### src/rtl/jtframe_irq_wdog.sv
// jtframe_irq_wdog
// Interrupt merger and frame watchdog for multi-CPU arcade boards.
//
// Each of the CH interrupt channels watches a rising edge on sigedge. A
// channel runs in one of two modes:
//   latched - the line stays asserted until the CPU acknowledges it.
//   pulse   - the line stays asserted for 2^PW cen ticks.
// The watchdog counts rising edges of wdog_tick. When the count reaches
// wdog_limit, it pulls wdog_rst_n low for RSTLEN clk cycles.
//
// Ports
//   clk, rst_n    system clock, asynchronous active-low reset
//   cen           clock enable, used only for pulse-width counting
//   sigedge[CH]   interrupt sources, rising-edge sensitive
//   mask[CH]      1 lets new edges in (never clears a pending request)
//   mode[CH]      0 = latched until ack, 1 = timed pulse
//   ack[CH]       level acknowledge, sampled every clk
//   irq_n[CH]     active-low interrupt lines
//   lost[CH]      sticky: an edge arrived while the latched line was pending
//   wdog_tick     watchdog count source, rising-edge sensitive
//   wdog_clr      watchdog kick, level
//   wdog_limit    fire threshold, 0 disables the watchdog
//   wdog_cnt      current watchdog count
//   wdog_rst_n    active-low CPU reset, stretched to RSTLEN clk cycles
//   wdog_fired    sticky: the watchdog has fired since reset

module jtframe_irq_wdog #(
   parameter int CH     = 4,
   parameter int PW     = 4,
   parameter int WDW    = 8,
   parameter int RSTLEN = 16
) (
   input  logic           clk,
   input  logic           rst_n,
   input  logic           cen,
   input  logic [CH-1:0]  sigedge,
   input  logic [CH-1:0]  mask,
   input  logic [CH-1:0]  mode,
   input  logic [CH-1:0]  ack,
   output logic [CH-1:0]  irq_n,
   output logic [CH-1:0]  lost,
   input  logic           wdog_tick,
   input  logic           wdog_clr,
   input  logic [WDW-1:0] wdog_limit,
   output logic [WDW-1:0] wdog_cnt,
   output logic           wdog_rst_n,
   output logic           wdog_fired
);

   localparam int HW = $clog2(RSTLEN + 1);

   logic [CH-1:0] hist;
   logic [CH-1:0] pending;
   logic [CH-1:0] sig_edge;
   logic [PW-1:0] pcnt [CH];

   logic          tick_hist;
   logic          tick_edge;
   logic [HW-1:0] hold;
   logic          holding;
   logic          fire;

   // A masked channel ignores the edge completely. The history register
   // still follows the input, so unmasking while the input is high does
   // not create an event.
   always_comb begin
      sig_edge = sigedge & ~hist & mask;
   end

   // pending is a flop, so irq_n follows one clk after the edge cycle.
   assign irq_n = ~pending;

   // Per-channel request state. An edge always takes priority over ack,
   // so a new event in the acknowledge cycle is not lost. The pulse
   // counter only changes in pulse mode. If a channel switches modes,
   // it keeps its state and continues under the new rules.
   always_ff @(posedge clk or negedge rst_n) begin
      if (!rst_n) begin
         hist    <= '1;
         pending <= '0;
         lost    <= '0;
         for (int i = 0; i < CH; i++) begin
            pcnt[i] <= '0;
         end
      end else begin
         hist <= sigedge;
         for (int i = 0; i < CH; i++) begin
            if (!mode[i]) begin
               if (sig_edge[i]) begin
                  pending[i] <= 1'b1;
                  if (ack[i]) begin
                     lost[i] <= 1'b0;
                  end else if (pending[i]) begin
                     lost[i] <= 1'b1;
                  end
               end else if (ack[i]) begin
                  pending[i] <= 1'b0;
                  lost[i]    <= 1'b0;
               end
            end else begin
               if (sig_edge[i]) begin
                  pending[i] <= 1'b1;
                  pcnt[i]    <= '1;
               end else if (ack[i]) begin
                  pending[i] <= 1'b0;
               end else if (cen && pending[i]) begin
                  // One extra cen is spent at zero, so the line stays
                  // low for a full 2^PW ticks.
                  if (pcnt[i] == '0) begin
                     pending[i] <= 1'b0;
                  end else begin
                     pcnt[i] <= pcnt[i] - PW'(1);
                  end
               end
            end
         end
      end
   end

   // The watchdog cannot fire again while a reset hold is in progress.
   always_comb begin
      tick_edge = wdog_tick & ~tick_hist;
      holding   = (hold != '0);
      fire      = (wdog_limit != '0) && (wdog_cnt >= wdog_limit) && !holding;
   end

   // Watchdog counter and reset stretcher. hold counts down the remaining
   // low cycles. wdog_rst_n rises on the edge where hold goes from 1 to
   // 0, which gives exactly RSTLEN low cycles after the fire edge. Ticks
   // are ignored during the hold, and wdog_clr cannot shorten it.
   always_ff @(posedge clk or negedge rst_n) begin
      if (!rst_n) begin
         tick_hist  <= 1'b1;
         hold       <= '0;
         wdog_cnt   <= '0;
         wdog_rst_n <= 1'b0;
         wdog_fired <= 1'b0;
      end else begin
         tick_hist <= wdog_tick;
         if (fire) begin
            hold       <= HW'(RSTLEN);
            wdog_rst_n <= 1'b0;
            wdog_cnt   <= '0;
            wdog_fired <= 1'b1;
         end else if (holding) begin
            hold       <= hold - HW'(1);
            wdog_rst_n <= (hold == HW'(1));
            if (wdog_clr) begin
               wdog_cnt <= '0;
            end
         end else begin
            wdog_rst_n <= 1'b1;
            if (wdog_clr) begin
               wdog_cnt <= '0;
            end else if (tick_edge && (wdog_cnt != '1)) begin
               wdog_cnt <= wdog_cnt + WDW'(1);
            end
         end
      end
   end

endmodule
### config.mk
export PLATFORM = ihp-sg13g2
export DESIGN_NAME = jtframe_irq_wdog
export DESIGN_NICKNAME = d
export VERILOG_FILES = /design/src/rtl/jtframe_irq_wdog.sv
export SDC_FILE = /design/constraint.sdc
export NUM_CORES = 1
export LEC_CHECK = 0
export ABC_AREA = 1
export BUFFER_PORTS_ARGS = -buffer_cell sg13g2_buf_1
export CORE_MARGIN = 22
export CORE_UTILIZATION = 30
export CTS_BUF_LIST = sg13g2_buf_4
export DETAILED_ROUTE_END_ITERATION = 6
export MAX_ROUTING_LAYER = Metal4
export PLACE_DENSITY = 0.52
export SLEW_MARGIN = 20
export SYNTH_ARGS = -nofsm -noshare
export SYNTH_HDL_FRONTEND = slang
export SYNTH_SLANG_ARGS = --single-unit
### constraint.sdc
create_clock -name clk -period 1.7 [get_ports clk]
set_input_delay 0.51 -clock clk [delete_from_list [all_inputs] [get_ports clk]]
set_output_delay 0.51 -clock clk [all_outputs]
set_load 0.03 [all_outputs]
* Yosys cells after proc, flatten, opt, wreduce, memory -nomap -nowiden
Cells that the tools add are included.
** Word-level totals
- Output and inout bits :: 18
- Logic and storage cells :: 164
- Latch bits :: 0
- Input port bits :: 29
- Memories :: 0
- RAM bits :: 0
- Register bits :: 44
- Bits in read-only memories :: 0
** Operators by class
- Reduce and logical (&&, ||, !) cells :: 53
- Div/mod/pow operators :: 0
- Bitwise gates (word level) :: 10
- Muxes and demuxes :: 65
- Eq/ne operators :: 11
- Shift-type cells :: 0
- Add/subtract/negate cells :: 6
- Magnitude comparators :: 1
- $mul :: 0
** Operator list (count)
- 2-to-1 mux 4 bit :: 16
- 2-to-1 mux 1 bit :: 42
- 2-to-1 mux 8 bit :: 5
- nonzero test 3 bit :: 13
- nonzero test 2 bit :: 13
- AND reduction 3 bit :: 8
- zero test 4 bit :: 4
- AND reduction 4 bit :: 4
- subtractor 4 x 1 -> 4 bit (second input constant) :: 4
- 2-to-1 mux 5 bit :: 2
- adder 8 x 1 -> 8 bit (second input constant) :: 1
- bitwise AND 4 bit :: 2
- greater-or-equal comparator 8 bit :: 1
- inequality test 2 x 1 -> 1 bit (second input constant) :: 4
- inequality test 2 bit (second input constant) :: 4
- inequality test 8 bit (second input constant) :: 1
- NOT 4 bit :: 2
- nonzero test 8 bit :: 1
- logical AND 1 bit :: 7
- == test 5 x 1 -> 1 bit (second input constant) :: 1
- NOT 1 bit :: 5
- nonzero test 5 bit :: 1
- subtractor 5 x 1 -> 5 bit (second input constant) :: 1
- inequality test 3 x 2 -> 1 bit (second input constant) :: 1
- 3 further kinds :: 3

* Longest topological paths before layout
Gate-level depths: netlist (run 1).
- Depth in word-level cells :: 7
- Mapped depth :: 15
- Gate-level depth less buffers :: 15

* Worst setup path after synthesis (run 1)
Ideal clock, no wire load.
- Path type :: input to register
- Start :: in wdog_limit[2]
- End :: reg wdog_cnt[0]
- Cell stages on the path :: 14
- Path buffers :: 0
- Path slack :: 348 ps
- Data required time :: 1580 ps
- Data arrival time :: 1232 ps
- Setup time :: 120 ps
- Cell sequence :: nor2_1 -> nor2_1 -> nand2_1 -> nand2_1 -> nand2_1 -> nand2_1 -> nand2_1 -> nand2_1 -> nand2_1 -> nand3_1 -> nand2_2 -> inv_4 -> nand2_1 -> nand2_1
** On the way
- Cells in the longest elaborated chain, start to end :: 5
- Elaborated cells between the ends (all ways) :: 8
- Those cells by class :: order compare: 1; eq/ne: 1; mux: 1; reduce/logical: 5
** RTL lines
- from (decl) :: line 44 : input logic [WDW-1:0] wdog_limit,
- greater-or-equal comparator 8 bit / nonzero test 8 bit (equally long branches) :: line 124 : fire = (wdog_limit != '0) && (wdog_cnt >= wdog_limit) && !holding;
- logical AND 1 bit (*) (2 in a row) :: line 124
- inequality test 3 x 2 -> 1 bit (no source line) / nonzero test 3 bit (equally long branches)
- AND reduction 2 bit (no source line)
- to (signal assigned) :: line 156 : wdog_cnt <= wdog_cnt + WDW'(1);
- to (decl) :: line 45 : output logic [WDW-1:0] wdog_cnt,
Mark *: on every way between the ends. The rest lies on a longest branch, timed or not.
A chain may end at the register's enable or synchronous reset.

* Worst setup path in the final report (run 1)
- Start :: in wdog_limit[1]
- End :: reg wdog_cnt[3]
The elaborated chain is that of the path after synthesis.

==> run_results.csv, run 1 <==
group,metric,value,unit
setup_path,setup.worst_path.class,"in -> reg",
timing,drv_fanout,0,
setup_path,crit_start,"wdog_limit[1]",
floorplan,die_w,159.4,µm
placement,place_hpwl,5810,µm
floorplan,coreArea,13060,µm²
placement,place_area,4396,µm²
cts,clock_latency,0.23,ns
setup_path,cp_slowest_cell,"nand3_1",
timing,slew_viol_final,0,
final_layout,stdcell_area,4549,µm²
synth,synth_top_flop_cell,"dfrbpq_1",
floorplan,rows,30,
placement,numPortBuffers,46,
setup_path,endpoint_kind,"register",
setup_path,crit_required,1.81,ns
power,p_per_area,551.5,nW/µm²
setup_path,worstReg2RegEnd,"wdog_cnt[3]",
drt,wl,7221,µm
setup_path,worst-path-max-fanout,8,
timing,setup_ws,0.3552,ns
global_routing,grt-ovfl-total,0,
placement,gp_congestion,0.6496,
setup_path,path_cells,"buf_1 > nand2_1 > nand2_1 > nand2_1 > nand2_1 > nand2_1 > nand2_1 > nand2_1 > nand2_1 > nand2_1 > nand3_1 > nand2_2 > buf_4 > nand3_1 > nand2_1",
global_routing,grt_max_degree,9,
power,vdd_drop_max,0.002831,V
global_routing,grt_pass1_vias,1892,
placement,place_ws,0.1015,ns
timing,setup_tns,0,ns
global_routing,grtUsageTotal,5.636,%
final_layout,fillers,883,
floorplan,io_pins,47,
drt,drtAntennaViolNets,0,
cts,clk_pin_slew,0.04,ns
timing,setup_viol,0,
floorplan,taps,0,
synth,synth-seq-cells,44,
synth,synth_seq_area_share,54.00,%
cts,cts_sinks,44,
setup_path,start_kind,"primary input",
final_layout,final_nets,363,
cts,clockBufferDepth,2,
floorplan,die_h,159.4,µm
setup_path,ff2ff_path_depth,13,
global_routing,grt_antenna_before_repair,0,
cts,cts.repair.resized,0,
final_layout,final_util,34.82,%
synth,synthCells,269,
status,status,"finished, final reports clean",
cts,htreeDepth,3,
timing,max_freq,0.7436,GHz
synth,syn-cell-area,3992,µm²
worst_hold_path,hp-class,"reg -> reg",
final_layout,n_antenna_cell,0,
cts,cts_setup_buffers,0,
setup_path,rrSetupSlack,0.40,ns
timing,rsz0062_at_grt,"no",
power,p_leak,541.2,nW
final_layout,area_growth,13.95,%
synth,synth_area_per_cell,14.84,µm²
timing,tightest_slew,0.2032,ns
final_layout,seq_area,2156,µm²
setup_path,crit_end,"wdog_cnt[3]",
drt,wl_per_cell,21.49,µm
timing,clock_skew,0.003816,ns
cts,cts_tree,"done",
setup_path,cp_data_arrival_time,1.46,ns
floorplan,initial_core_util,30.56,%
synth,synth.net_count,298,
timing,fin_hold_ws,0.2704,ns
timing,slew_headroom,91.90,%
timing,finalCriticalPeriod,1.345,ns
power,p_total,2.509,mW
global_routing,grt_pass1_wl,11730,µm
setup_path,r2r-start,"wdog_cnt[1]",
cts,hold_buffers,0,
drt,via_per_inst,5.438,
cts,cts_buffers,9,
drt,vias,1827,
setup_path,worst_path_largest_cell_delay,0.13,ns
setup_path,crit_top_cell,"nand2_1",
drt,first_iter_violations,50,
flow_run,maxCapViolations,0,
floorplan,die_area,25390,µm²
timing,hold_violations,0,
timing,period_share,79.11,%
final_layout,final_cells,336,
cts,cts-root-buf,"buf_4",
drt,drt-pass1-iter-count,4,
placement,dpl.cell_count,323,
final_layout,drive_gt1_share,6.845,%
synth,yosysWarnings,1,
synth,ys_types,24,
final_layout,multiInputGateArea,1515,µm²
drt,drc,0,
[cell families after synthesis]
| logic type | after synthesis | share of synthesized area (%) |
|---|---|---|
| DFF | 44 | 54.00 |
| xor gates and xnor gates | 8 | 2.909 |
| and+or+nand+nor | 115 | 24.41 |
| buffers and inverters | 58 | 8.046 |
| AOI/OAI and AO/OA | 44 | 10.63 |
[cell usage after synthesis, types with 3 or more instances]
| master | instances | area (µm²) |
|---|---|---|
| nand2_1 | 46 | 333.8 |
| nor3_1 | 5 | 45.36 |
| nand3_1 | 21 | 190.5 |
| nor4_1 | 8 | 87.09 |
| inv_1 | 57 | 310.3 |
| nor2_2 | 3 | 32.66 |
| nor2_1 | 17 | 123.4 |
| a22oi_1 | 9 | 97.64 |
| xnor2_1 | 6 | 87.09 |
| nand2_2 | 4 | 43.55 |
| o21ai_1 | 30 | 272.2 |
| dfrbpq_1 | 44 | 2156 |
| a21oi_1 | 3 | 27.22 |
[worst min path at each step]
stage                        from       to  slack, ns  cells after the start
after detailed placement  hold[0]  hold[0]       0.26                      1
after CTS                 hold[0]  hold[0]       0.28                      1
after floorplan           hold[0]  hold[0]       0.25                      1
final                     hold[0]  hold[0]       0.27                      1
after global routing      hold[0]  hold[0]       0.30                      1
after global placement    hold[0]  hold[0]       0.26                      1
[layout make-up]
type	instances	area share, %
flip-flops and latches	44	47.39
clock inverters	4	0.4787
repair buffers	54	8.895
clock buffers	9	2.872
inverters	58	7.060
multi-input cells	167	33.31
[report_power, final]
part / internal (mW) / total (mW) / switching (mW)
Combinational: 0.129 / 0.342 / 0.213
Clock: 0.202 / 0.438 / 0.236
Sequential: 1.65 / 1.73 / 0.0746
Total: 1.98 / 2.51 / 0.524
[cell usage in the layout (no fill, tap or decap), drive strengths merged, types with 4 or more instances in the layout]
| cell type | count |
|---|---|
| xnor2 | 6 |
| o21ai | 30 |
| nand3 | 21 |
| nor3 | 5 |
| dfrbpq | 44 |
| a21oi | 4 |
| nor2 | 20 |
| nor4 | 8 |
| inv | 62 |
| buf | 63 |
| a22oi | 9 |
| nand2 | 50 |
[registers in the layout (all words and copies together) (netlist names)]
signal / flops
lost: 4
pcnt: 16
pending: 4
hist: 4
tick_hist: 1
wdog_rst_n: 1
wdog_fired: 1
hold: 5
wdog_cnt: 8
[critical path: cells and delay by family]
family,cells,cell delay [ns]
simple gates,13,0.74
buf+inv,2,0.20
[metal layers]
layer | GRT usage, % | wire length [µm] | vias up
Metal5 | - | 0 | -
Metal3 | 6.267 | 3059 | 13
Metal1 | - | - | 1039
Metal4 | 0 | 46 | 0
Metal2 | 10.44 | 4115 | 775
No activity file was read; power rests on OpenSTA's default activity.
==> run 2, diff against run 1 <==
==> constraint.sdc (replaced) <==
create_clock -name clk -period 1.4 [get_ports clk]
set_input_delay 0.42 -clock clk [delete_from_list [all_inputs] [get_ports clk]]
set_output_delay 0.42 -clock clk [all_outputs]
set_load 0.03 [all_outputs]
==> run_results.csv, run 2 (synthesis results as in run 1) <==
group,metric,value,unit
setup_path,worst-path-max-fanout,8,
global_routing,grt_antenna_before_repair,0,
power,p_per_area,655.9,nW/µm²
global_routing,grt-ovfl-total,0,
drt,drt-pass1-iter-count,4,
setup_path,cp_data_arrival_time,1.34,ns
final_layout,final_common_cell,"buf_1",
floorplan,die_h,159.4,µm
power,p_total,3.066,mW
cts,htreeDepth,3,
placement,place_hpwl,5883,µm
placement,gp_congestion,0.6344,
setup_path,worst_path_largest_cell_delay,0.21,ns
global_routing,grt_pass1_vias,1969,
setup_path,start_kind,"register",
timing,setup_viol,0,
drt,first_iter_violations,94,
status,status,"finished, final reports clean",
setup_path,path_cells,"nand2_2 > nor2_2 > nand2_2 > nor2_2 > nand2_2 > nor2_2 > nand2_1 > a21oi_2 > nand2_2 > buf_8 > inv_4 > nand2_1 > nand2_1",
setup_path,cp_slowest_cell,"dfrbpq_2",
final_layout,multiInputGateArea,1519,µm²
floorplan,initial_core_util,30.56,%
timing,clock_skew,0.003828,ns
setup_path,crit_top_cell,"nand2_2",
timing,max_freq,0.8166,GHz
floorplan,coreArea,13060,µm²
drt,drtAntennaViolNets,0,
floorplan,die_area,25390,µm²
timing,fin_hold_ws,0.2739,ns
flow_run,maxCapViolations,0,
floorplan,io_pins,47,
power,vdd_drop_max,0.005942,V
cts,clk_pin_slew,0.05,ns
drt,wl_per_cell,21.05,µm
final_layout,seq_area,2161,µm²
timing,tightest_slew,0.2320,ns
global_routing,grt_max_degree,9,
timing,hold_violations,0,
global_routing,grtUsageTotal,5.771,%
final_layout,largest_reg_flops,16,
final_layout,mostFrequentLayoutCells,"buf_1, inv_1, nand2_1, dfrbpq_1, o21ai_1",
timing,finalCriticalPeriod,1.225,ns
floorplan,die_w,159.4,µm
final_layout,area_growth,17.09,%
cts,cts_tree,"done",
timing,drv_fanout,0,
cts,cts_sinks,44,
setup_path,setup.worst_path.class,"reg -> reg",
timing,slew_viol_final,0,
final_layout,n_antenna_cell,0,
worst_hold_path,hp-class,"reg -> reg",
placement,numPortBuffers,46,
drt,via_per_inst,5.451,
drt,wl,7367,µm
setup_path,endpoint_kind,"register",
cts,cts-root-buf,"buf_4",
final_layout,top_register,"pcnt",
final_layout,final_nets,377,
power,p_leak,536.5,nW
timing,period_share,87.48,%
cts,clock_latency,0.23,ns
cts,cts_buffers,9,
final_layout,reg_top3,"pcnt: 16 flops, wdog_cnt: 8 flops, hold: 5 flops",
drt,vias,1908,
drt,drc,0,
timing,slew_headroom,90.75,%
global_routing,grt_pass1_wl,12070,µm
cts,clockBufferDepth,2,
final_layout,drive_gt1_share,7.714,%
final_layout,fillers,873,
timing,rsz0062_at_grt,"no",
setup_path,crit_required,1.51,ns
floorplan,rows,30,
floorplan,taps,0,
run 2: worst max-delay path: cells and delay by family (launching register included):
kind	cells	cell delay (ns)
flip-flops	1	0.21
AO/OA/AOI/OAI	1	0.08
buffers and inverters	2	0.14
AND/OR/NAND/NOR	10	0.68
run 2: path summary, 6_finish.rpt:
check                                  from          end  slack [ns]  depth (start not counted)
worst max-delay path            wdog_cnt[1]  wdog_cnt[7]        0.18                         13
worst min-delay path                hold[0]      hold[0]        0.27                          1
worst max register to register  wdog_cnt[1]  wdog_cnt[7]        0.18                         13
worst min register to register      hold[0]      hold[0]        0.27                          1
max in group asynchronous             rst_n      hold[2]        0.56                          3
min in group asynchronous             rst_n   pending[1]        0.50                          1
run 2: layer usage:
layer / routed length [µm] / part of all wire, % / vias to the layer above / GRT usage (%)
Metal5: 0 / 0 / - / -
Metal4: 55 / 0.75 / 0 / 0
Metal2: 4151 / 56 / 813 / 10.74
Metal1: - / - / 1074 / -
Metal3: 3160 / 43 / 21 / 6.375
run 2: timing repair:
item	4_1_cts	5_1_grt
hold buffers	0	0
gates resized for setup	0	5
endpoints found under the setup margin	0	8
setup buffers	0	3
run 2: through the flow:
step / util, % / instance area [µm²] / TNS, ns / worst slack (ns) / cells
after global routing: 35.78 / 4674 / 0 / 0.02089 / 350
after global placement: 34.36 / 4489 / -0.1104 / -0.02301 / 334
after CTS: 35.53 / 4641 / 0 / 0.08852 / 347
after floorplan: - / 3992 / 0 / 0.1379 / 269
final: 35.78 / 4674 / 0 / 0.1753 / 350
after detailed placement: 34.36 / 4489 / -0.2115 / -0.03989 / 334
run 2: layout make-up:
type | count | area share (%)
Timing Repair Buffer | 68 | 11.10
Multi-Input combinational cell | 167 | 32.49
Inverter | 58 | 6.910
Clock buffer | 9 | 2.795
Sequential cell | 44 | 46.23
Clock inverter | 4 | 0.4658
run 2: power by group:
part | total [mW] | switching (mW) | internal [mW]
clock | 0.531 | 0.286 | 0.245
combinational | 0.436 | 0.268 | 0.167
sequential | 2.10 | 0.0894 | 2.01
==> run 3, diff against run 2 <==
--- a/config.mk
+++ b/config.mk
@@ -12,7 +12,7 @@
 export CTS_BUF_LIST = sg13g2_buf_4
 export DETAILED_ROUTE_END_ITERATION = 6
 export MAX_ROUTING_LAYER = Metal4
-export PLACE_DENSITY = 0.52
+export PLACE_DENSITY = 0.57
 export SLEW_MARGIN = 20
 export SYNTH_ARGS = -nofsm -noshare
 export SYNTH_HDL_FRONTEND = slang
==> run_results.csv, run 3 (synthesis results as in run 1) <==
group,metric,value,unit
final_layout,final_common_cell,"inv_1",
floorplan,taps,0,
final_layout,drive_gt1_share,7.038,%
drt,vias,1840,
setup_path,path_cells,"nand2_2 > nor2_2 > nand2_2 > nor2_2 > nand2_2 > nor2_2 > nand2_1 > a21oi_2 > nand2_2 > buf_8 > inv_4 > nand2_1 > nand2_1",
final_layout,n_antenna_cell,0,
placement,dpl.cell_count,328,
cts,cts.repair.resized,0,
cts,hold_buffers,0,
global_routing,grt-ovfl-total,0,
setup_path,start_kind,"register",
floorplan,io_pins,47,
final_layout,final_nets,368,
timing,slew_viol_final,0,
timing,max_freq,0.8028,GHz
cts,cts_setup_buffers,0,
cts,cts_sinks,44,
cts,cts_buffers,9,
final_layout,final_util,35.18,%
drt,dr_wl_metal4,44,µm
setup_path,setup.worst_path.class,"reg -> reg",
final_layout,area_growth,15.14,%
placement,gp_congestion,0.6458,
floorplan,die_area,25390,µm²
placement,numPortBuffers,46,
floorplan,die_h,159.4,µm
status,status,"finished, final reports clean",
setup_path,r2r-start,"wdog_cnt[1]",
floorplan,die_w,159.4,µm
setup_path,cp_top_family,"simple AND/OR/NAND/NOR gates",
timing,clock_skew,0.002455,ns
cts,htreeDepth,3,
cts,clk_pin_slew,0.04,ns
final_layout,top_register,"pcnt",
drt,drt-pass1-iter-count,4,
global_routing,grt_pass1_wl,12300,µm
cts,cts-root-buf,"buf_4",
global_routing,grtUsageTotal,5.846,%
final_layout,largest_reg_flops,16,
global_routing,grt_antenna_before_repair,0,
timing,tightest_slew,0.2191,ns
timing,period_share,88.97,%
floorplan,initial_core_util,30.56,%
placement,place_hpwl,5936,µm
drt,first_iter_violations,85,
setup_path,critPathBufInv,2,
global_routing,grt_max_degree,9,
timing,hold_violations,0,
setup_path,cp_slowest_cell,"dfrbpq_2",
worst_hold_path,holdCritStartpoint,"hold[0]",
final_layout,fillers,882,
setup_path,crit_top_cell,"nand2_2",
power,p_leak,538.9,nW
timing,drv_fanout,0,
setup_path,worst_path_largest_cell_delay,0.22,ns
drt,drt-metal2-wl,4067,µm
setup_path,crit_required,1.51,ns
final_layout,reg_top3,"pcnt: 16 flops, wdog_cnt: 8 flops, hold: 5 flops",
drt,drtAntennaViolNets,0,
drt,dr_wl_metal3,3155,µm
floorplan,coreArea,13060,µm²
setup_path,worst-path-max-fanout,8,
floorplan,rows,30,
power,vdd_drop_max,0.004546,V
flow_run,maxCapViolations,0,
worst_hold_path,hp-class,"reg -> reg",
drt,wl_per_cell,21.31,µm
cts,cts_tree,"done",
timing,slew_headroom,91.26,%
final_layout,final_cells,341,
cts,clockBufferDepth,2,
drt,wl,7267,µm
setup_path,crit_start,"wdog_cnt[1]",
power,p_per_area,661.4,nW/µm²
global_routing,grt_pass1_vias,2040,
final_layout,mostFrequentLayoutCells,"inv_1, buf_1, nand2_1, dfrbpq_1, o21ai_1",
cts,clock_latency,0.22,ns
setup_path,cp_data_arrival_time,1.35,ns
timing,setup_viol,0,
timing,rsz0062_at_grt,"no",
timing,finalCriticalPeriod,1.246,ns
drt,drc,0,
setup_path,endpoint_kind,"register",
drt,via_per_inst,5.396,
## run 3: metal layers
| metal | track usage (%) | share of wire, % |
|---|---|---|
| Metal5 | - | 0 |
| Metal4 | 0 | 0.61 |
| Metal2 | 10.90 | 56 |
| Metal3 | 6.443 | 43 |
## run 3: report_power, final
group          internal, mW  switching, mW  total, mW
Sequential             2.01         0.0874       2.10
Combinational         0.162          0.265      0.427
Clock                 0.245          0.272      0.517
## run 3: per-stage QoR
step	setup WS [ns]	total power, mW	setup TNS [ns]	hold WS [ns]	instance area (µm²)
2_1_floorplan	0.1379	2.394	0	0.2499	3992
3_3_place_gp	-0.03111	2.538	-0.2099	0.2607	4438
3_5_place_dp	-0.04415	2.551	-0.3156	0.2643	4438
4_1_cts	0.09929	3.073	0	0.2776	4590
5_1_grt	0.01106	3.198	0	0.2810	4596
6_report	0.1544	3.040	0	0.2730	4596
## run 3: final timing paths
check	to	slack [ns]	cells after the start
worst max register to register	wdog_cnt[3]	0.15	13
max in group asynchronous	hold[0]	0.61	2
worst min-delay path	hold[0]	0.27	1
worst min register to register	hold[0]	0.27	1
worst max-delay path	wdog_cnt[3]	0.15	13
min in group asynchronous	pcnt[2]	0.51	1
## run 3: layout make-up
type | instances | area, µm² | area share, %
clock inverter | 4 | 21.77 | 0.4737
inverter | 58 | 323.0 | 7.027
clock buffer | 9 | 130.6 | 2.842
multi-input combinational | 167 | 1515 | 32.96
timing repair buffer | 59 | 446.3 | 9.712
sequential | 44 | 2159 | 46.98
